This run uses the ASAP7 PDK with modified .lib files. The gates' delay, capacitance and power values were changed, so the results differ from those of the original ASAP7. The other PDK files (.lef, .gds, wire RC) are unchanged.

**src/rtl/lsu_pkg.sv**
```systemverilog
// Shared definitions for the load/store unit: funct3 encodings, FSM state
// encodings and the illegal-funct3 decode.
package lsu_pkg;

    localparam logic [2:0] F3_B  = 3'b000;
    localparam logic [2:0] F3_H  = 3'b001;
    localparam logic [2:0] F3_W  = 3'b010;
    localparam logic [2:0] F3_BU = 3'b100;
    localparam logic [2:0] F3_HU = 3'b101;

    localparam logic [1:0] ST_IDLE  = 2'd0;
    localparam logic [1:0] ST_MERGE = 2'd1;
    localparam logic [1:0] ST_RESP  = 2'd2;

    typedef enum logic [1:0] {
        IDLE  = ST_IDLE,
        MERGE = ST_MERGE,
        RESP  = ST_RESP
    } lsu_state_e;

    // Reserved encodings, plus unsigned variants that only exist for loads.
    function automatic logic f3_illegal(input logic we, input logic [2:0] f3);
        return (f3 == 3'b011) || (f3[2:1] == 2'b11) || (we && f3[2]);
    endfunction

endpackage

```
**src/rtl/lsu_align.sv**
```systemverilog
// Combinational lane logic shared by the load and merge paths.
//   word_i       : memory word (load data or old word for a merge)
//   off_i        : byte offset within the word
//   funct3_i     : access size / signedness
//   wdata_i      : right-aligned store data
//   load_data_o  : extracted and extended load result
//   merge_data_o : word_i with the addressed lane(s) replaced by wdata_i
// Halfword lanes use off_i[1] only, so misaligned low bits are masked.
module lsu_align
    import lsu_pkg::*;
(
    input  logic [31:0] word_i,
    input  logic [1:0]  off_i,
    input  logic [2:0]  funct3_i,
    input  logic [31:0] wdata_i,
    output logic [31:0] load_data_o,
    output logic [31:0] merge_data_o
);

    logic [4:0]  b_sh;
    logic [4:0]  h_sh;
    logic [7:0]  b_lane;
    logic [15:0] h_lane;
    logic [31:0] b_shifted;
    logic [31:0] h_shifted;

    assign b_sh      = {off_i, 3'b000};
    assign h_sh      = {off_i[1], 4'b0000};
    assign b_shifted = word_i >> b_sh;
    assign h_shifted = word_i >> h_sh;
    assign b_lane    = b_shifted[7:0];
    assign h_lane    = h_shifted[15:0];

    // Load extract with sign/zero extension.
    always_comb begin
        load_data_o = word_i;
        case (funct3_i)
            F3_B:    load_data_o = {{24{b_lane[7]}}, b_lane};
            F3_BU:   load_data_o = {24'h0, b_lane};
            F3_H:    load_data_o = {{16{h_lane[15]}}, h_lane};
            F3_HU:   load_data_o = {16'h0, h_lane};
            default: load_data_o = word_i;
        endcase
    end

    // Store merge: clear the target lane, insert the new data.
    always_comb begin
        merge_data_o = wdata_i;
        case (funct3_i)
            F3_B: merge_data_o = (word_i & ~(32'h0000_00FF << b_sh))
                               | (32'(wdata_i[7:0]) << b_sh);
            F3_H: merge_data_o = (word_i & ~(32'h0000_FFFF << h_sh))
                               | (32'(wdata_i[15:0]) << h_sh);
            default: merge_data_o = wdata_i;
        endcase
    end

endmodule

```
**src/rtl/load_store_unit.sv**
```systemverilog
// Load/store unit between execute and a word-addressed data memory.
// Byte/halfword/word loads with extension; sub-word stores via read-modify-write.
//   clk_i, rst_i              : clock, synchronous active-high reset
//   req_*_i / req_ready_o     : request from execute (held until accepted)
//   resp_valid/rdata/err_o    : one-cycle registered completion
//   mem_we/re/addr/wdata_o    : combinational memory strobes (word index)
//   mem_rdata_i               : memory word, valid at the edge ending the read cycle
// Build option: define LSU_MISALIGN_TRAP_EN to turn misaligned halfword/word
// accesses into errors; otherwise the low address bits are masked.
module load_store_unit
    import lsu_pkg::*;
#(
    parameter int unsigned ADDR_W = 8
) (
    input  logic        clk_i,
    input  logic        rst_i,
    input  logic        req_valid_i,
    output logic        req_ready_o,
    input  logic        req_we_i,
    input  logic [2:0]  req_funct3_i,
    input  logic [31:0] req_addr_i,
    input  logic [31:0] req_wdata_i,
    output logic        resp_valid_o,
    output logic [31:0] resp_rdata_o,
    output logic        resp_err_o,
    output logic        mem_we_o,
    output logic        mem_re_o,
    output logic [31:0] mem_addr_o,
    output logic [31:0] mem_wdata_o,
    input  logic [31:0] mem_rdata_i
);

    localparam int unsigned AW = ADDR_W + 2;

    lsu_state_e     state_q, state_d;
    logic [AW-1:0]  addr_q, addr_d;
    logic [2:0]     funct3_q, funct3_d;
    logic [31:0]    wdata_q, wdata_d;
    logic [31:0]    old_q, old_d;
    logic           req_ready_q, req_ready_d;
    logic           resp_valid_q, resp_valid_d;
    logic           resp_err_q, resp_err_d;
    logic [31:0]    resp_rdata_q, resp_rdata_d;

    logic           mem_we_c, mem_re_c;
    logic [31:0]    mem_addr_c, mem_wdata_c;
    logic           err_c, misalign_c, range_c;
    logic [31:0]    req_idx_c;

    logic           sel_merge_c;
    logic [31:0]    al_word_c, al_load_c, al_merge_c;
    logic [1:0]     al_off_c;
    logic [2:0]     al_f3_c;

    // Request classification.
    assign req_idx_c = 32'(req_addr_i[AW-1:2]);
    assign range_c   = |(req_addr_i >> AW);

`ifdef LSU_MISALIGN_TRAP_EN
    assign misalign_c = ((req_funct3_i[1:0] == 2'b01) && req_addr_i[0])
                      || ((req_funct3_i[1:0] == 2'b10) && (req_addr_i[1:0] != 2'b00));
`else
    assign misalign_c = 1'b0;
`endif

    assign err_c = f3_illegal(req_we_i, req_funct3_i) || range_c || misalign_c;

    // The single lane unit sees the live request in IDLE and the captured one in MERGE.
    assign sel_merge_c = (state_q == MERGE);
    assign al_word_c   = sel_merge_c ? old_q        : mem_rdata_i;
    assign al_off_c    = sel_merge_c ? addr_q[1:0]  : req_addr_i[1:0];
    assign al_f3_c     = sel_merge_c ? funct3_q     : req_funct3_i;

    lsu_align u_align (
        .word_i       (al_word_c),
        .off_i        (al_off_c),
        .funct3_i     (al_f3_c),
        .wdata_i      (wdata_q),
        .load_data_o  (al_load_c),
        .merge_data_o (al_merge_c)
    );

    // Next-state, capture and memory strobe logic.
    always_comb begin
        state_d      = state_q;
        addr_d       = addr_q;
        funct3_d     = funct3_q;
        wdata_d      = wdata_q;
        old_d        = old_q;
        resp_valid_d = 1'b0;
        resp_err_d   = 1'b0;
        resp_rdata_d = resp_rdata_q;
        mem_we_c     = 1'b0;
        mem_re_c     = 1'b0;
        mem_addr_c   = '0;
        mem_wdata_c  = '0;

        case (state_q)
            IDLE: begin
                if (req_valid_i) begin
                    addr_d   = req_addr_i[AW-1:0];
                    funct3_d = req_funct3_i;
                    wdata_d  = req_wdata_i;
                    if (err_c) begin
                        state_d      = RESP;
                        resp_valid_d = 1'b1;
                        resp_err_d   = 1'b1;
                        resp_rdata_d = '0;
                    end else if (!req_we_i) begin
                        mem_re_c     = 1'b1;
                        mem_addr_c   = req_idx_c;
                        state_d      = RESP;
                        resp_valid_d = 1'b1;
                        resp_rdata_d = al_load_c;
                    end else if (req_funct3_i == F3_W) begin
                        mem_we_c     = 1'b1;
                        mem_addr_c   = req_idx_c;
                        mem_wdata_c  = req_wdata_i;
                        state_d      = RESP;
                        resp_valid_d = 1'b1;
                        resp_rdata_d = '0;
                    end else begin
                        mem_re_c   = 1'b1;
                        mem_addr_c = req_idx_c;
                        old_d      = mem_rdata_i;
                        state_d    = MERGE;
                    end
                end
            end
            MERGE: begin
                mem_we_c     = 1'b1;
                mem_addr_c   = 32'(addr_q[AW-1:2]);
                mem_wdata_c  = al_merge_c;
                state_d      = RESP;
                resp_valid_d = 1'b1;
                resp_rdata_d = '0;
            end
            RESP: begin
                state_d = IDLE;
            end
            default: begin
                state_d = IDLE;
            end
        endcase

        req_ready_d = (state_d == IDLE);
    end

    // Reset must silence the memory in the same cycle, so a MERGE write is dropped.
    assign mem_we_o    = mem_we_c & ~rst_i;
    assign mem_re_o    = mem_re_c & ~rst_i;
    assign mem_addr_o  = rst_i ? '0 : mem_addr_c;
    assign mem_wdata_o = rst_i ? '0 : mem_wdata_c;

    // State and capture registers.
    always_ff @(posedge clk_i) begin
        if (rst_i) begin
            state_q      <= IDLE;
            addr_q       <= '0;
            funct3_q     <= '0;
            wdata_q      <= '0;
            old_q        <= '0;
            req_ready_q  <= 1'b1;
            resp_valid_q <= 1'b0;
            resp_err_q   <= 1'b0;
            resp_rdata_q <= '0;
        end else begin
            state_q      <= state_d;
            addr_q       <= addr_d;
            funct3_q     <= funct3_d;
            wdata_q      <= wdata_d;
            old_q        <= old_d;
            req_ready_q  <= req_ready_d;
            resp_valid_q <= resp_valid_d;
            resp_err_q   <= resp_err_d;
            resp_rdata_q <= resp_rdata_d;
        end
    end

    assign req_ready_o  = req_ready_q;
    assign resp_valid_o = resp_valid_q;
    assign resp_err_o   = resp_err_q;
    assign resp_rdata_o = resp_rdata_q;

endmodule

```
**config.mk**
```make
export PLATFORM = asap7
export DESIGN_NAME = load_store_unit
export DESIGN_NICKNAME = d
export VERILOG_FILES = /design/src/rtl/lsu_pkg.sv /design/src/rtl/lsu_align.sv /design/src/rtl/load_store_unit.sv
export SDC_FILE = /design/constraint.sdc
export NUM_CORES = 1
export LEC_CHECK = 0
export BC_NLDM_LIB_FILES = /design/modified/asap7sc7p5t_AO_RVT_FF_nldm_211120.lib /design/modified/asap7sc7p5t_INVBUF_RVT_FF_nldm_220122.lib /design/modified/asap7sc7p5t_OA_RVT_FF_nldm_211120.lib /design/modified/asap7sc7p5t_SIMPLE_RVT_FF_nldm_211120.lib /design/modified/asap7sc7p5t_SEQ_RVT_FF_nldm_220123.lib
export BUFFER_PORTS_ARGS = -buffer_cell BUFx3_ASAP7_75t_R
export CORE_ASPECT_RATIO = 0.75
export CORE_MARGIN = 2.5
export CORE_UTILIZATION = 40
export CORNER = BC
export DETAILED_ROUTE_END_ITERATION = 6
export GPL_TIMING_DRIVEN = 0
export PLACE_DENSITY_LB_ADDON = 0.1
export SLEW_MARGIN = 30
export SYNTH_ARGS = -nofsm -noshare
export SYNTH_HDL_FRONTEND = slang
export SYNTH_SLANG_ARGS = --single-unit
export TNS_END_PERCENT = 100
```
**constraint.sdc**
```tcl
# times in ps, capacitances in fF
create_clock -name clk_i -period 265 [get_ports clk_i]
set_input_delay 53 -clock clk_i [delete_from_list [all_inputs] [get_ports clk_i]]
set_output_delay 53 -clock clk_i [all_outputs]
set_load 5 [all_outputs]
```
**asap7_excerpts/config.mk**
```make
# From asap7/config.mk (excerpt)
# A value set with ?= is a default, which the design's own settings replace.
export DONT_USE_CELLS          = *x1p*_ASAP7* *xp*_ASAP7*
export DONT_USE_CELLS          += SDF* ICG*
export IO_PLACER_H             ?= M4
export IO_PLACER_V             ?= M5
export PLACE_DENSITY ?= 0.60
export MIN_ROUTING_LAYER       ?= M2
export MIN_CLK_ROUTING_LAYER   ?= M4
export MAX_ROUTING_LAYER       ?= M7
```
**asap7_excerpts/tech.lef**
```lef
# From asap7/lef/asap7_tech_1x_201209.lef (excerpt)
LAYER M1
  TYPE ROUTING ;
  DIRECTION VERTICAL ;
  PITCH 0.036 ;
  WIDTH 0.018 ;
END M1
LAYER M2
  TYPE ROUTING ;
  DIRECTION HORIZONTAL ;
  WIDTH 0.018 ;
  PITCH 0.045 0.036 ;
END M2
LAYER M3
  TYPE ROUTING ;
  DIRECTION VERTICAL ;
  PITCH 0.036 ;
  WIDTH 0.018 ;
END M3
LAYER M4
  TYPE ROUTING ;
  DIRECTION HORIZONTAL ;
  PITCH 0.048 ;
  WIDTH 0.024 ;
END M4
LAYER M5
  TYPE ROUTING ;
  DIRECTION VERTICAL ;
  PITCH 0.048 ;
  WIDTH 0.024 ;
END M5
LAYER M6
  TYPE ROUTING ;
  DIRECTION HORIZONTAL ;
  PITCH 0.064 ;
  WIDTH 0.032 ;
END M6
LAYER M7
  TYPE ROUTING ;
  DIRECTION VERTICAL ;
  PITCH 0.064 ;
  WIDTH 0.032 ;
  TYPE ROUTING ;
  DIRECTION VERTICAL ;
END M7
# From asap7/lef/asap7sc7p5t_28_R_1x_220121a.lef (excerpt)
SITE asap7sc7p5t
  CLASS CORE ;
  SIZE 0.054 BY 0.270 ;
END asap7sc7p5t
```
**asap7_excerpts/setRC.tcl**
```tcl
# From asap7/setRC.tcl (excerpt)
# Resistance in kohm and capacitance in fF, per um of wire. Final timing uses extracted values instead.
set_layer_rc -layer M2 -resistance 4.62311E-02 -capacitance 1.84542E-01
set_layer_rc -layer M3 -resistance 3.63251E-02 -capacitance 1.53955E-01
set_layer_rc -layer M4 -resistance 2.03083E-02 -capacitance 1.89434E-01
set_layer_rc -layer M5 -resistance 1.93005E-02 -capacitance 1.71593E-01
set_layer_rc -layer M6 -resistance 1.18619E-02 -capacitance 1.76146E-01
set_layer_rc -layer M7 -resistance 1.25311E-02 -capacitance 1.47030E-01
set_wire_rc -signal -resistance 3.23151E-02 -capacitance 1.73323E-01
set_wire_rc -clock -resistance 5.13971E-02 -capacitance 1.44549E-01
```
**asap7_excerpts/modified/cells.lib**
```liberty
/* modified .lib (not the original values) */
/* Excerpt of the modified library that the flow read. It holds, for a selection of cell families,
   the type with the most instances after synthesis of run 1. Some cells of the worst setup path
   after synthesis of run 1 are included. Delay tables are given for some arcs of that path, cut to
   the rows and columns near its slews and loads. Further tables are examples, with their first few
   index points only. Units and nominal conditions, the same in each file, are given once.
   Everything else is left out. */
/* /design/modified/asap7sc7p5t_AO_RVT_FF_nldm_211120.lib (modified) */
library (asap7sc7p5t_AO_RVT_FF_nldm_211120) {
  delay_model : table_lookup;
  capacitive_load_unit (1,ff);
  leakage_power_unit : "1pW";
  time_unit : "1ps";
  voltage_unit : "1V";
  nom_voltage : 0.77;
  lu_table_template (delay_template_7x7_x1) {
    variable_1 : input_net_transition;
    variable_2 : total_output_net_capacitance;
  }
  power_lut_template (power_template_7x7_x1) {
    variable_1 : input_transition_time;
    variable_2 : total_output_net_capacitance;
  }
  cell (AO21x1_ASAP7_75t_R) {
    area : 0.08748;
    leakage_power () {
      value : 123.023;
    }
    pin (Y) {
      direction : output;
      function : "(A1 * A2) + (B)";
      timing () {
        related_pin : "A1";
        timing_sense : positive_unate;
        timing_type : combinational;
        cell_rise (delay_template_7x7_x1) {
          index_1 ("5, 10");
          index_2 ("0.72, 1.44, 2.88");
          values ( \
            "7.3833, 8.74536, 11.185", \
            "7.90902, 9.2733, 11.7097" \
          );
        }
      }
      internal_power () {
        related_pin : "B";
        when : "(!A1 * !A2)";
        rise_power (power_template_7x7_x1) {
          index_1 ("5, 10");
          index_2 ("0.72, 1.44");
          values ( \
            "0.257845, 0.269976", \
            "0.245465, 0.255446" \
          );
        }
      }
    }
    pin (A1) {
      direction : input;
      capacitance : 0.564207;
      rise_capacitance : 0.564207;
      fall_capacitance : 0.556553;
    }
    pin (A2) {
      direction : input;
      capacitance : 0.577097;
      rise_capacitance : 0.577097;
      fall_capacitance : 0.576941;
    }
    pin (B) {
      direction : input;
      capacitance : 0.577361;
      rise_capacitance : 0.570404;
      fall_capacitance : 0.577361;
    }
  }
}
/* /design/modified/asap7sc7p5t_INVBUF_RVT_FF_nldm_220122.lib (modified) */
library (asap7sc7p5t_INVBUF_RVT_FF_nldm_211120) {
  lu_table_template (delay_template_7x7_x1) {
    variable_1 : input_net_transition;
    variable_2 : total_output_net_capacitance;
  }
  cell (BUFx2_ASAP7_75t_R) {
    area : 0.0729;
    leakage_power () {
      value : 127.859;
    }
    pin (Y) {
      direction : output;
      function : "A";
      timing () {
        related_pin : "A";
        timing_sense : positive_unate;
        timing_type : combinational;
        cell_rise (delay_template_7x7_x1) {
          index_1 ("10, 20");
          index_2 ("2.88, 5.76, 11.52");
          values ( \
            "10.3428, 12.887, 17.6973", \
            "12.0281, 14.5659, 19.3756" \
          );
        }
      }
    }
    pin (A) {
      direction : input;
      capacitance : 0.542419;
      rise_capacitance : 0.542419;
      fall_capacitance : 0.542104;
    }
  }
  cell (INVx1_ASAP7_75t_R) {
    area : 0.04374;
    leakage_power () {
      value : 76.6481;
    }
    pin (Y) {
      direction : output;
      function : "!A";
      timing () {
        related_pin : "A";
        timing_sense : negative_unate;
        timing_type : combinational;
        cell_rise (delay_template_7x7_x1) {
          index_1 ("5, 10");
          index_2 ("0.72, 1.44");
          values ( \
            "4.27289, 5.8976", \
            "5.48885, 7.2811" \
          );
        }
      }
    }
    pin (A) {
      direction : input;
      capacitance : 0.690553;
      rise_capacitance : 0.690515;
      fall_capacitance : 0.690553;
    }
  }
}
/* /design/modified/asap7sc7p5t_OA_RVT_FF_nldm_211120.lib (modified) */
library (asap7sc7p5t_OA_RVT_FF_nldm_211120) {
  lu_table_template (delay_template_7x7_x1) {
    variable_1 : input_net_transition;
    variable_2 : total_output_net_capacitance;
  }
  power_lut_template (power_template_7x7_x1) {
    variable_1 : input_transition_time;
    variable_2 : total_output_net_capacitance;
  }
  cell (OA211x2_ASAP7_75t_R) {
    area : 0.11664;
    leakage_power () {
      value : 258.195;
    }
    pin (Y) {
      direction : output;
      function : "(A1 * B * C) + (A2 * B * C)";
      internal_power () {
        related_pin : "C";
        when : "(!A1 * A2 * B)";
        rise_power (power_template_7x7_x1) {
          index_1 ("5, 10, 20");
          index_2 ("1.44, 2.88");
          values ( \
            "0.273314, 0.280459", \
            "0.27078, 0.277683", \
            "0.267634, 0.273466" \
          );
        }
      }
    }
    pin (A1) {
      direction : input;
      capacitance : 0.589871;
      rise_capacitance : 0.584937;
      fall_capacitance : 0.589871;
    }
    pin (A2) {
      direction : input;
      capacitance : 0.621757;
      rise_capacitance : 0.621373;
      fall_capacitance : 0.621757;
    }
    pin (B) {
      direction : input;
      capacitance : 0.476349;
      rise_capacitance : 0.476349;
      fall_capacitance : 0.469017;
    }
    pin (C) {
      direction : input;
      capacitance : 0.487514;
      rise_capacitance : 0.487514;
      fall_capacitance : 0.478665;
    }
  }
  cell (OA21x2_ASAP7_75t_R) {
    area : 0.10206;
    pin (Y) {
      direction : output;
      function : "(A1 * B) + (A2 * B)";
      timing () {
        related_pin : "A1";
        timing_sense : positive_unate;
        timing_type : combinational;
        cell_rise (delay_template_7x7_x1) {
          index_1 ("5, 10");
          index_2 ("2.88, 5.76, 11.52");
          values ( \
            "16.1333, 19.9819, 26.985", \
            "17.4314, 21.277, 28.2819" \
          );
        }
      }
    }
    pin (A1) {
      direction : input;
      capacitance : 0.674009;
      rise_capacitance : 0.665031;
      fall_capacitance : 0.674009;
    }
    pin (A2) {
      direction : input;
      capacitance : 0.706854;
      rise_capacitance : 0.706854;
      fall_capacitance : 0.706779;
    }
    pin (B) {
      direction : input;
      capacitance : 0.69359;
      rise_capacitance : 0.69359;
      fall_capacitance : 0.685885;
    }
  }
}
/* /design/modified/asap7sc7p5t_SIMPLE_RVT_FF_nldm_211120.lib (modified) */
library (asap7sc7p5t_SIMPLE_RVT_FF_nldm_250407) {
  lu_table_template (delay_template_7x7) {
    variable_1 : input_net_transition;
    variable_2 : total_output_net_capacitance;
  }
  cell (AND2x2_ASAP7_75t_R) {
    area : 0.08748;
    pin (Y) {
      direction : output;
      function : "(A * B)";
      timing () {
        related_pin : "B";
        timing_sense : positive_unate;
        timing_type : combinational;
        cell_rise (delay_template_7x7) {
          index_1 ("20, 40");
          index_2 ("1.44, 2.88");
          values ( \
            "16.2464, 18.4207", \
            "19.314, 21.5322" \
          );
        }
      }
    }
    pin (A) {
      direction : input;
      capacitance : 0.599459;
      rise_capacitance : 0.599459;
      fall_capacitance : 0.58749;
    }
    pin (B) {
      direction : input;
      capacitance : 0.611632;
      rise_capacitance : 0.610707;
      fall_capacitance : 0.611632;
    }
  }
  cell (AND3x1_ASAP7_75t_R) {
    area : 0.08748;
    cell_leakage_power : 144.44;
    leakage_power () {
      value : 144.44;
    }
    pin (Y) {
      direction : output;
      function : "(A * B * C)";
    }
    pin (A) {
      direction : input;
      capacitance : 0.692521;
      rise_capacitance : 0.691567;
      fall_capacitance : 0.692521;
    }
    pin (B) {
      direction : input;
      capacitance : 0.649194;
      rise_capacitance : 0.649194;
      fall_capacitance : 0.637353;
    }
    pin (C) {
      direction : input;
      capacitance : 0.684142;
      rise_capacitance : 0.684142;
      fall_capacitance : 0.671487;
    }
  }
  cell (NAND2x1_ASAP7_75t_R) {
    area : 0.08748;
    cell_leakage_power : 156.269;
    leakage_power () {
      value : 156.269;
    }
    pin (Y) {
      direction : output;
      function : "(!A) + (!B)";
      timing () {
        related_pin : "A";
        timing_sense : negative_unate;
        timing_type : combinational;
        cell_rise (delay_template_7x7) {
          index_1 ("5, 10, 20");
          index_2 ("0.72, 1.44, 2.88");
          values ( \
            "6.51415, 8.19605, 11.4654", \
            "7.89094, 9.58289, 12.8745", \
            "10.3272, 12.3404, 15.7618" \
          );
        }
      }
    }
    pin (A) {
      direction : input;
      capacitance : 1.26241;
      rise_capacitance : 1.26241;
      fall_capacitance : 1.22301;
    }
    pin (B) {
      direction : input;
      capacitance : 1.26424;
      rise_capacitance : 1.26236;
      fall_capacitance : 1.26424;
    }
  }
  cell (NOR2x1_ASAP7_75t_R) {
    area : 0.08748;
    cell_leakage_power : 115.6;
    leakage_power () {
      value : 115.6;
    }
    pin (Y) {
      direction : output;
      function : "(!A * !B)";
    }
    pin (A) {
      direction : input;
      capacitance : 1.19838;
      rise_capacitance : 1.15803;
      fall_capacitance : 1.19838;
    }
    pin (B) {
      direction : input;
      capacitance : 1.21461;
      rise_capacitance : 1.21461;
      fall_capacitance : 1.21245;
    }
  }
  cell (NOR3x1_ASAP7_75t_R) {
    area : 0.16038;
    pin (Y) {
      direction : output;
      function : "(!A * !B * !C)";
      timing () {
        related_pin : "B";
        timing_sense : negative_unate;
        timing_type : combinational;
        cell_rise (delay_template_7x7) {
          index_1 ("10, 20");
          index_2 ("1.44, 2.88, 5.76");
          values ( \
            "9.8114, 13.0882, 19.5542", \
            "11.5052, 15.1239, 21.6319" \
          );
        }
      }
    }
    pin (A) {
      direction : input;
      capacitance : 1.57875;
      rise_capacitance : 1.57875;
      fall_capacitance : 1.57357;
    }
    pin (B) {
      direction : input;
      capacitance : 1.53614;
      rise_capacitance : 1.48194;
      fall_capacitance : 1.53614;
    }
    pin (C) {
      direction : input;
      capacitance : 1.49292;
      rise_capacitance : 1.43283;
      fall_capacitance : 1.49292;
    }
  }
  cell (OR3x1_ASAP7_75t_R) {
    area : 0.08748;
    cell_leakage_power : 143.429;
    leakage_power () {
      value : 143.429;
    }
    pin (Y) {
      direction : output;
      function : "(A) + (B) + (C)";
    }
    pin (A) {
      direction : input;
      capacitance : 0.719065;
      rise_capacitance : 0.719065;
      fall_capacitance : 0.717714;
    }
    pin (B) {
      direction : input;
      capacitance : 0.674506;
      rise_capacitance : 0.661606;
      fall_capacitance : 0.674506;
    }
    pin (C) {
      direction : input;
      capacitance : 0.710895;
      rise_capacitance : 0.696479;
      fall_capacitance : 0.710895;
    }
  }
  cell (OR4x1_ASAP7_75t_R) {
    area : 0.10206;
    pin (Y) {
      direction : output;
      function : "(A) + (B) + (C) + (D)";
      timing () {
        related_pin : "D";
        timing_sense : positive_unate;
        timing_type : combinational;
        cell_fall (delay_template_7x7) {
          index_1 ("5, 10, 20");
          index_2 ("0.72, 1.44");
          values ( \
            "23.1844, 25.8031", \
            "23.9079, 26.5247", \
            "25.2785, 27.9025" \
          );
        }
      }
    }
    pin (A) {
      direction : input;
      capacitance : 0.722623;
      rise_capacitance : 0.722623;
      fall_capacitance : 0.720918;
    }
    pin (B) {
      direction : input;
      capacitance : 0.67501;
      rise_capacitance : 0.662358;
      fall_capacitance : 0.67501;
    }
    pin (C) {
      direction : input;
      capacitance : 0.673567;
      rise_capacitance : 0.659633;
      fall_capacitance : 0.673567;
    }
    pin (D) {
      direction : input;
      capacitance : 0.693487;
      rise_capacitance : 0.678337;
      fall_capacitance : 0.693487;
    }
  }
  cell (TIELOx1_ASAP7_75t_R) {
    area : 0.04374;
    cell_leakage_power : 2.71788;
    leakage_power () {
      value : 2.71788;
    }
    pin (L) {
      direction : output;
      function : "0";
    }
  }
}
/* /design/modified/asap7sc7p5t_SEQ_RVT_FF_nldm_220123.lib (modified) */
library (asap7sc7p5t_SEQ_RVT_FF_nldm_220123) {
  lu_table_template (delay_template_7x7) {
    variable_1 : input_net_transition;
    variable_2 : total_output_net_capacitance;
  }
  power_lut_template (passive_power_template_7x1) {
    variable_1 : input_transition_time;
  }
  cell (DFFHQNx1_ASAP7_75t_R) {
    area : 0.2916;
    leakage_power () {
      value : 177.824;
    }
    pin (QN) {
      direction : output;
      function : "IQN";
      timing () {
        related_pin : "CLK";
        timing_sense : non_unate;
        timing_type : rising_edge;
        cell_rise (delay_template_7x7) {
          index_1 ("5, 10, 20");
          index_2 ("0.72, 1.44, 2.88");
          values ( \
            "27.3415, 30.0398, 34.4516", \
            "28.6155, 31.2816, 35.6985", \
            "30.6923, 33.3923, 37.8033" \
          );
        }
      }
    }
    pin (CLK) {
      direction : input;
      capacitance : 0.579431;
      rise_capacitance : 0.574368;
      fall_capacitance : 0.579431;
      internal_power () {
        when : "(!D * !QN)";
        fall_power (passive_power_template_7x1) {
          index_1 ("5, 10, 20");
          values ( \
            "1.02191, 1.01366, 1.00632" \
          );
        }
      }
    }
    pin (D) {
      direction : input;
      capacitance : 0.689698;
      rise_capacitance : 0.689698;
      fall_capacitance : 0.687374;
    }
    ff (IQN,IQNN) {
      clocked_on : "CLK";
      next_state : "!D";
    }
  }
}
```
Results with the modified .lib:
-- Use of the excerpt's cells after synthesis of run 1
- instances and area (cell ; count ; area of all instances (sq um)):
    OA211x2 ; 128 ; 14.930
    DFFHQNx1 ; 114 ; 33.242
    AO21x1 ; 113 ; 9.885
    INVx1 ; 109 ; 4.768
    BUFx2 ; 106 ; 7.727
    NAND2x1 ; 91 ; 7.961
    AND3x1 ; 50 ; 4.374
    AND2x2 ; 39 ; 3.412
    NOR2x1 ; 26 ; 2.274
    OR3x1 ; 20 ; 1.750
    OR4x1 ; 18 ; 1.837
    OA21x2 ; 17 ; 1.735
    NOR3x1 ; 1 ; 0.160
    TIELOx1 ; 1 ; 0.044
    types not in the excerpt (25) ; 151 ; 20.033
    all cells ; 984 ; 114.132

-- Slew, load and delay along the worst setup path after synthesis of run 1
OpenSTA, ideal clock, no wires.
- kind: input to output
- input arrival: 53.0 ps
- arc by arc (cell ; pins ; edges ; input slew (ps) ; fanout ; load (fF) ; arc delay (ps)):
    OR4x1 ; D -> Y ; fall -> fall ; 0.0 ; 1 ; 0.69 ; 22.4
    OR4x2 ; D -> Y ; fall -> fall ; 8.9 ; 4 ; 4.04 ; 34.2
    NOR3x1 ; B -> Y ; fall -> rise ; 17.2 ; 3 ; 2.47 ; 13.6
    BUFx2 ; A -> Y ; rise -> rise ; 18.4 ; 10 ; 5.70 ; 14.2
    AND3x1 ; C -> Y ; rise -> rise ; 12.4 ; 9 ; 5.51 ; 28.2
    AND2x2 ; B -> Y ; rise -> rise ; 31.6 ; 1 ; 0.67 ; 16.8
    OA21x2 ; A1 -> Y ; rise -> rise ; 5.9 ; 1 ; 5.00 ; 19.2
- arrival: 201.7 ps
- required time: 212.0 ps
- path slack: 10.3 ps

Results with the modified .lib:
==> results of run 1 <==
critical path: cells and delay by family, from the launching register on:
family,cells,cell delay [ps]
DFF,1,28
buffers and inverters,4,34
and+or+nand+nor,2,42
AOI/OAI and AO/OA,3,67
layout make-up:
cell class              instances  area share (%)
inverters                     111            3.45
repair buffers                199            12.5
multi-input cells             643            47.4
plain buffers                 114            6.68
well taps                     106            2.16
tie cells                      24           0.732
flip-flops and latches        114            23.2
clock inverters                 6           0.346
clock buffers                  26            3.54
registers in the layout, indices dropped and copies added, names as in the netlist, 2 cells and up:
signal,cells
addr_q,10
funct3_q,3
wdata_q,32
old_q,32
state_q,2
resp_rdata_o,32
power breakdown:
part / internal, mW / total [mW] / switching, mW / leakage, nW
logic: 0.263 / 0.468 / 0.205 / 142
registers: 0.954 / 0.973 / 0.0199 / 21.9
clock network: 0.829 / 1.15 / 0.316 / 7.91
synth_stat cells:
cell | count | area (um^2)
NOR2x1 | 26 | 2.27
INVx2 | 2 | 0.117
AND2x2 | 39 | 3.41
NAND2x1 | 91 | 7.96
AOI211x1 | 2 | 0.350
AOI21x1 | 9 | 1.05
AO222x2 | 2 | 0.350
AO21x1 | 113 | 9.89
AND2x4 | 1 | 0.146
OA222x2 | 4 | 0.700
TIELOx1 | 1 | 0.0437
BUFx2 | 106 | 7.73
OR3x1 | 20 | 1.75
OA21x2 | 17 | 1.74
OA31x2 | 1 | 0.219
BUFx3 | 8 | 0.700
OA211x2 | 128 | 14.9
NAND3x1 | 1 | 0.160
AO211x2 | 4 | 0.933
AND3x1 | 50 | 4.37
OR5x1 | 1 | 0.117
AND5x1 | 8 | 0.933
NOR3x1 | 1 | 0.160
AO22x1 | 8 | 1.05
AO31x2 | 1 | 0.233
AOI22x1 | 4 | 0.583
INVx1 | 109 | 4.77
OR4x2 | 2 | 0.233
DFFHQNx1 | 114 | 33.2
BUFx6f | 1 | 0.146
OAI22x1 | 25 | 3.65
AOI221x1 | 7 | 1.43
AND4x1 | 5 | 0.510
AO221x1 | 13 | 1.90
OAI21x1 | 8 | 0.933
AO32x1 | 21 | 2.45
OR4x1 | 18 | 1.84
OR3x2 | 1 | 0.102
OR2x2 | 12 | 1.05
metrics by stage:
stage          cells  utilization, %
5_1_grt         1343            51.5
4_1_cts         1336            51.0
3_3_place_gp    1290            48.1
6_report        1343            51.5
3_5_place_dp    1290            48.1
2_1_floorplan   1007               -
path summary, 6_finish.rpt:
kind / from / endpoint
setup / recovery: state_q[1] / mem_wdata_o[1]
hold / removal: req_valid_i / resp_err_o
setup reg to reg: state_q[1] / resp_rdata_o[24]
hold reg to reg: resp_rdata_o[13] / resp_rdata_o[13]
cells by family (layout without fill, tap and decap cells):
group | after synthesis | count (layout) | synth area share (%)
compound gates | 367 | 367 | 37.1
flops | 114 | 114 | 29.1
simple gates | 276 | 276 | 21.9
buf+inv | 226 | 456 | 11.8
other cells | 1 | 24 | 0.0383
layer usage:
metal | share of wire (%) | global-route usage (%) | up-vias
M3 | 41 | 16.7 | 874
M4 | 16 | 6.02 | 153
M6 | 0 | 0 | 4
M1 | - | - | 3982
M2 | 39 | 23.6 | 5735
M5 | 4.7 | 3.23 | 6
M7 | 0.097 | 0 | -
what timing repair did:
item	4_1_cts	5_1_grt
gates resized for setup	44	21
endpoints found under the setup margin	33	32
pin swaps	32	29
cloned	1	1
setup buffers	14	6
==> impl_metrics.yaml, run 1 <==
critical_path:
  cp-end-kind: "primary output"
  rr_worst_depth: 10
  required_ps: 212
  critical_path.slowest_cell: "DFFHQNx1"
  start_kind: "register"
  max_stage_delay_ps: 28
  r2r_slack_ps: 69
  path_class: "reg -> out"
  critPathMaxFanout: 6
  crit_arrival_ps: 211
  crit_chain: "BUFx3 -> INVx4 -> OR4x2 -> OA211x2 -> BUFx6f -> OR3x1 -> OA211x2 -> OA21x2 -> BUFx6f"
finish:
  seq_area_um2: 33.2
  synthToLayoutAreaGrowth_pct: 25.6
  mostFrequentLayoutCells: "203 x BUFx3, 128 x OA211x2, 114 x DFFHQNx1"
  diodes: 0
  multiInputGateArea_um2: 67.9
  layout_commonest_cell: "BUFx3"
  fin_nets: 1327
  stdcell_area_um2: 143
  nFillCells: 1600
  drive_gt1_share_pct: 46.4
power_and_ir_drop:
  power_density_nw_per_um2: 18000
  peakVddDrop_mv: 6.45
  power_mw: 2.59
  p_leak_nw: 172
timing:
  finClkSkew_ps: 3.02
  setup_viol: 0
  fin_ws_ps: 0.564
  min_period_ps: 264
  holdWs_ps: 28.9
  slew_headroom_pct: 85.1
  fin_tns_setup_ps: 0
  rsz0062_at_grt: "yes"
  timing.final.crit_share_pct: 99.8
  tightest_slew_ps: 47.6
  final_hold_viol_count: 0
  fmax_mhz: 3780
  maxSlewViolCount: 0
floorplan:
  coreArea_um2: 278
  die_area_um2: 481
  die_w_um: 24.5
  ios: 204
  std_cell_rows: 53
  fp.dieH_um: 19.6
  floorplan.initialDensity_pct: 41.0
logic_synthesis:
  ys_seq_elements: 114
  syn_avg_cell_area_um2: 0.116
  ys_warn_count: 1
  synth_cell_types: 39
  netlist_instances: 984
  syn_area_um2: 114
  ys_seq_area_share_pct: 29.1
clock_network:
  clock-sinks: 114
  cts_hold_buf: 0
  cts_tree: "built"
  clkSlewWorstSetupHoldPaths_ps: 7
  root_buffer: "BUFx4"
  cts_max_level: 4
  cts_made_buffers: 17
  worstSkewPairLatency_ps: 38
  cts_buffer_depth: 2
worst_hold_path:
  worstHoldPathType: "in -> reg"
  hold_depth: 2
global_routing:
  grt_pass1_wl_um: 5860
  grt_usage_pct: 10.0
  overflow: 0
  grt_max_degree: 17
  grt_pass1_vias: 9349
placed_design:
  portBuffers: 177
  pre_cts_ws_ps: -11.9
  dpl_cell_area_um2: 134
  place_hpwl_um: 3360
  gp_congestion: 0.650
route:
  wl_per_cell_um: 3.08
  drt-total-wl_um: 4140
  first_iter_violations: 268
  viasPerCell: 8.01
  dr.pass1.iters: 4
  m2_length_um: 1600
  wl_m3_um: 1680
  ant_nets: 0
  wl_m4_um: 656
  num_vias: 10754
  remaining_drc_errors: 0
outcome:
  status: "complete, no violations"
job:
  drv_cap: 0
(Power assumes the default switching activity.)
==> inputs of run 2 (changes only) <==
CELL_PAD_IN_SITES_DETAIL_PLACEMENT = 0   (was not set)
CELL_PAD_IN_SITES_GLOBAL_PLACEMENT = 1   (was not set)
CORE_MARGIN = 0.5   (was 2.5)
RECOVER_POWER = 100   (was not set)
Results with the modified .lib:
==> impl_metrics.yaml, run 2 (synthesis results as in run 1) <==
finish:
  synthToLayoutAreaGrowth_pct: 25.2
  mostFrequentLayoutCells: "164 x BUFx3, 132 x BUFx2, 128 x OA211x2"
  layout_commonest_cell: "BUFx3"
  drive_gt1_share_pct: 46.4
  multiInputGateArea_um2: 67.8
  fin_nets: 1330
  nFillCells: 1618
  diodes: 0
  postLayoutCoreUtil_pct: 50.4
  seq_area_um2: 33.2
placed_design:
  portBuffers: 177
  place_hpwl_um: 2920
  gp_congestion: 0.675
timing:
  final_hold_viol_count: 0
  fmax_mhz: 3760
  setup_viol: 5
  timing.final.crit_share_pct: 100
  fin_tns_setup_ps: -2.80
  min_period_ps: 266
  finClkSkew_ps: 2.65
  maxSlewViolCount: 0
  tightest_slew_ps: 47.7
  rsz0062_at_grt: "yes"
  slew_headroom_pct: 85.1
  fin_ws_ps: -0.964
route:
  drt-total-wl_um: 3730
  dr.pass1.iters: 4
  first_iter_violations: 270
  ant_nets: 0
  wl_per_cell_um: 2.76
  num_vias: 10735
  remaining_drc_errors: 0
  viasPerCell: 7.96
  wl_m4_um: 502
  wl_m3_um: 1540
  m2_length_um: 1590
clock_network:
  clock-sinks: 114
  cts_made_buffers: 17
  cts_max_level: 4
  worstSkewPairLatency_ps: 38
  root_buffer: "BUFx4"
  clkSlewWorstSetupHoldPaths_ps: 8
  cts_buffer_depth: 2
  cts_tree: "built"
global_routing:
  overflow: 0
  grt_usage_pct: 13.8
  grt_pass1_vias: 9202
  grt_pass1_wl_um: 5310
  grt_max_degree: 17
power_and_ir_drop:
  p_leak_nw: 170
  power_density_nw_per_um2: 18500
  peakVddDrop_mv: 5.50
outcome:
  status: "finished with violations"
  failed_checks: "negative setup slack"
critical_path:
  critPathMaxFanout: 6
  path_class: "reg -> out"
  start_kind: "register"
  required_ps: 212
  crit_arrival_ps: 213
  cp-end-kind: "primary output"
floorplan:
  die_area_um2: 320
  die_w_um: 20.5
  fp.dieH_um: 15.6
  std_cell_rows: 54
  ios: 204
  coreArea_um2: 283
  floorplan.initialDensity_pct: 40.3
job:
  drv_cap: 0
worst_hold_path:
  worstHoldPathType: "in -> reg"
[run 2: area by class of cell]
type,instances,share of cell area [%]
Multi-Input combinational cell,643,47.4
Tie cell,24,0.734
Tap cell,108,2.20
Clock inverter,4,0.245
Buffer,114,6.46
Inverter,111,3.46
Sequential cell,114,23.3
Clock buffer,28,3.88
Timing Repair Buffer,202,12.4
[run 2: stage by stage]
step	cell area [um^2]	total power, mW	std cells	worst slack, ps	hold WS, ps
finish	143	2.65	1348	-0.964	26.9
global route	143	2.68	1348	-5.51	25.1
CTS	142	2.64	1338	-1.59	25.6
detailed placement	134	1.43	1292	-11.8	29.1
global placement	134	1.43	1292	-11.8	29.0
floorplan	115	1.31	1007	10.3	28.3
[run 2: timing repair]
action	CTS	global route
gates resized for setup	37	20
hold endpoints to repair	0	0
setup buffers	14	9
hold buffers	0	0
setup endpoints to repair	33	32
pin swaps	28	30
cloned	1	1
[run 2: layer usage]
layer | global-route usage (%) | share of wire (%) | vias up
M7 | 0 | 0 | -
M6 | 0 | 0 | 0
M5 | 3.12 | 2.5 | 0
M4 | 5.88 | 13 | 121
M3 | 23.0 | 41 | 923
M2 | 35.9 | 43 | 5703
M1 | - | - | 3988
[run 2: power by group]
part           switching [mW]  internal (mW)  total [mW]
logic                   0.204          0.257       0.462
clock network           0.318          0.895        1.21
registers              0.0195          0.953       0.973
[run 2: final timing paths]
check	startpoint	end	slack, ps	cells past startpoint
max reg2reg	state_q[1]	resp_rdata_o[24]	66	10
max	state_q[1]	mem_wdata_o[3]	-1	9
min reg2reg	resp_rdata_o[24]	resp_rdata_o[24]	29	1
min	rst_i	req_ready_o	27	2
[run 2: critical path, stage by stage (launching register included)]
cell      delay [ps]
DFFHQNx1          28
BUFx3             10
INVx4              6
OR4x2             26
OA211x2           28
BUFx6f            10
OR3x1             16
OA211x2           24
OA21x2            16
BUFx6f             8
==> inputs of run 3 (changes only) <==
ABC_AREA = 1   (was not set)
Results with the modified .lib:
==> impl_metrics.yaml, run 3 <==
worst_hold_path:
  min_from: "mem_rdata_i[27]"
  min_to: "old_q[27]"
  worstHoldPathType: "in -> reg"
  hold_depth: 3
critical_path:
  critPathLaunch: "state_q[1]"
  max_stage_delay_ps: 26
  rr_startpoint: "state_q[1]"
  crit_family: "buffers and inverters"
  r2r_slack_ps: 78
  crit_arrival_ps: 205
  r2r_end: "resp_rdata_o[30]"
  critical_path.slowest_cell: "DFFHQNx1"
  crit_chain: "BUFx3 -> INVx3 -> NOR2x2 -> BUFx3 -> BUFx4f -> BUFx3 -> AOI21x1 -> INVx1 -> AO21x1 -> NAND2x1 -> AO21x1 -> AOI21x1 -> BUFx3"
  critPathMaxFanout: 10
  crit_buf_inv: 7
  required_ps: 212
  path_class: "reg -> out"
  start_kind: "register"
  cp-end-kind: "primary output"
  cpMostUsedCell: "BUFx3"
  rr_worst_depth: 13
route:
  remaining_drc_errors: 0
  num_vias: 11323
  drt-total-wl_um: 4030
  viasPerCell: 7.34
  dr.pass1.iters: 4
  first_iter_violations: 153
  ant_nets: 0
  wl_per_cell_um: 2.61
placed_design:
  gp_congestion: 0.640
  dpl_cell_area_um2: 157
  pre_cts_ws_ps: 23.5
  portBuffers: 178
  numPlacedInstances: 1499
  place_hpwl_um: 3220
timing:
  finClkSkew_ps: 3.80
  min_period_ps: 258
  setup_viol: 0
  slew_headroom_pct: 85.7
  rsz0062_at_grt: "yes"
  tightest_slew_ps: 45.7
  timing.final.crit_share_pct: 97.4
  fmax_mhz: 3870
  maxSlewViolCount: 0
  fin_ws_ps: 6.90
  fin_tns_setup_ps: 0
  final_hold_viol_count: 0
finish:
  diodes: 0
  drive_gt1_share_pct: 34.7
  layout_commonest_cell: "BUFx3"
  fin_nets: 1514
  synthToLayoutAreaGrowth_pct: 21.7
  stdcell_area_um2: 167
  mostFrequentLayoutCells: "209 x BUFx3, 206 x AOI21x1, 147 x INVx1"
  stdcell_count: 1542
clock_network:
  cts_tree: "built"
  clock-sinks: 114
  cts_max_level: 4
  cts_made_buffers: 17
  clkSlewWorstSetupHoldPaths_ps: 8
  worstSkewPairLatency_ps: 36
  root_buffer: "BUFx8"
  cts_buffer_depth: 2
  cts_hold_buf: 0
logic_synthesis:
  yosys.area_share.adder_pct: 0
  synth_compound_area_share_pct: 39.9
  syn_avg_cell_area_um2: 0.116
  synth-simple-area-share_pct: 23.9
  ys_warn_count: 1
  netlist_instances: 1180
  synth_cell_types: 25
  netlist_top_cells_area: "DFFHQNx1 24%, AOI21x1 17%, NAND2x1 8.7%, NAND3x1 7.1%, AO21x1 6.9%"
  synthTopCellsByCount: "206 x AOI21x1, 151 x INVx1, 137 x NAND2x1, 114 x DFFHQNx1, 109 x AO21x1"
  synth.top_cell.area_share_pct: 24.2
  synth_top_area_cell: "DFFHQNx1"
  synth_comb_area_leader: "compound AO/OA/AOI/OAI gates"
  syn_area_um2: 137
  ys_seq_area_share_pct: 24.2
  yosys_most_used_dff: "DFFHQNx1"
  async_reset_ff_share_pct: 0
  synth_xor_area_share_pct: 0
  post-synth-top-count-cell: "AOI21x1"
  ys_seq_elements: 114
global_routing:
  grt_pass1_vias: 10107
  grt_use_m3_pct: 22.0
  grt-busiest-layer: "M2"
  grt_usage_pct: 12.8
  use_m2_pct: 34.3
  overflow: 0
  grt_use_m4_pct: 4.37
  grt_max_degree: 17
  grt_pass1_wl_um: 5870
floorplan:
  die_w_um: 22.4
  ios: 204
  floorplan.initialDensity_pct: 40.4
  std_cell_rows: 59
  die_area_um2: 382
  fp.dieH_um: 17.1
  coreArea_um2: 340
power_and_ir_drop:
  power_density_nw_per_um2: 18600
  p_leak_nw: 178
  peakVddDrop_mv: 10.4
  power_mw: 3.11
job:
  drv_cap: 0
outcome:
  status: "complete, no violations"
## run 3: per-layer routing
| metal | vias to the layer above | routed length (um) |
|---|---|---|
| M1 | 4319 | - |
| M2 | 6137 | 1850 |
| M3 | 737 | 1700 |
| M4 | 130 | 415 |
| M5 | 0 | 62 |
| M6 | 0 | 0 |
| M7 | - | 0 |
## run 3: area by class of cell
class | count | area [um^2]
Fill cell | 1976 | 173
Multi-Input combinational cell | 787 | 87.7
Sequential cell | 114 | 33.2
Timing Repair Buffer | 189 | 16.7
Buffer | 123 | 9.99
Inverter | 155 | 6.97
Clock buffer | 22 | 6.74
Tap cell | 118 | 3.44
Clock inverter | 10 | 1.44
Tie cell | 24 | 1.05
## run 3: logic make-up (layout without fill, tap and decap cells)
logic type             count (synthesis)  after routing
flip-flops                           114            114
AO/OA/AOI/OAI                        466            466
AND/OR/NAND/NOR                      321            321
buffers and inverters                278            499
other                                  1             24
## run 3: how the worst max path moves through the flow
stage	end	slack, ps	depth (start not counted)
5_1_grt	mem_wdata_o[4]	-0.6	12
3_3_place_gp	mem_wdata_o[19]	23	11
4_1_cts	mem_wdata_o[13]	-1	11
2_1_floorplan	mem_wdata_o[16]	48	10
6_report	mem_wdata_o[28]	7	13
3_5_place_dp	mem_wdata_o[22]	24	12
## run 3: stage by stage
step | utilization (%) | hold slack [ps]
floorplan | - | 28.4
global placement | 46.3 | 29.1
detailed placement | 46.3 | 29.4
CTS | 49.0 | 25.3
global route | 49.2 | 25.8
finish | 49.2 | 27.7
## run 3: power breakdown
group          internal, mW  total (mW)  switching, mW
Sequential            0.961       0.979         0.0179
Combinational         0.280       0.560          0.281
Clock                  1.16        1.57          0.404
Total                  2.40        3.11          0.703
## run 3: timing repair
action / 4_1_cts / 5_1_grt
pin swaps: 2 / 4
setup buffers: 5 / 6
gates resized for setup: 12 / 11
endpoints found under the setup margin: 32 / 31
hold endpoints to repair: 0 / 0
## run 3: worst reg2reg max path: stages (launching register included)
cell and delay, ps:
DFFHQNx1 26, BUFx3 10, INVx3 9, NOR2x2 14
BUFx3 12, BUFx4f 11, AOI21x1 17, AOI21x1 10
AOI21x1 17, AOI21x1 17, BUFx6f 16, AOI21x1 7
NAND2x1 7, AOI21x1 5
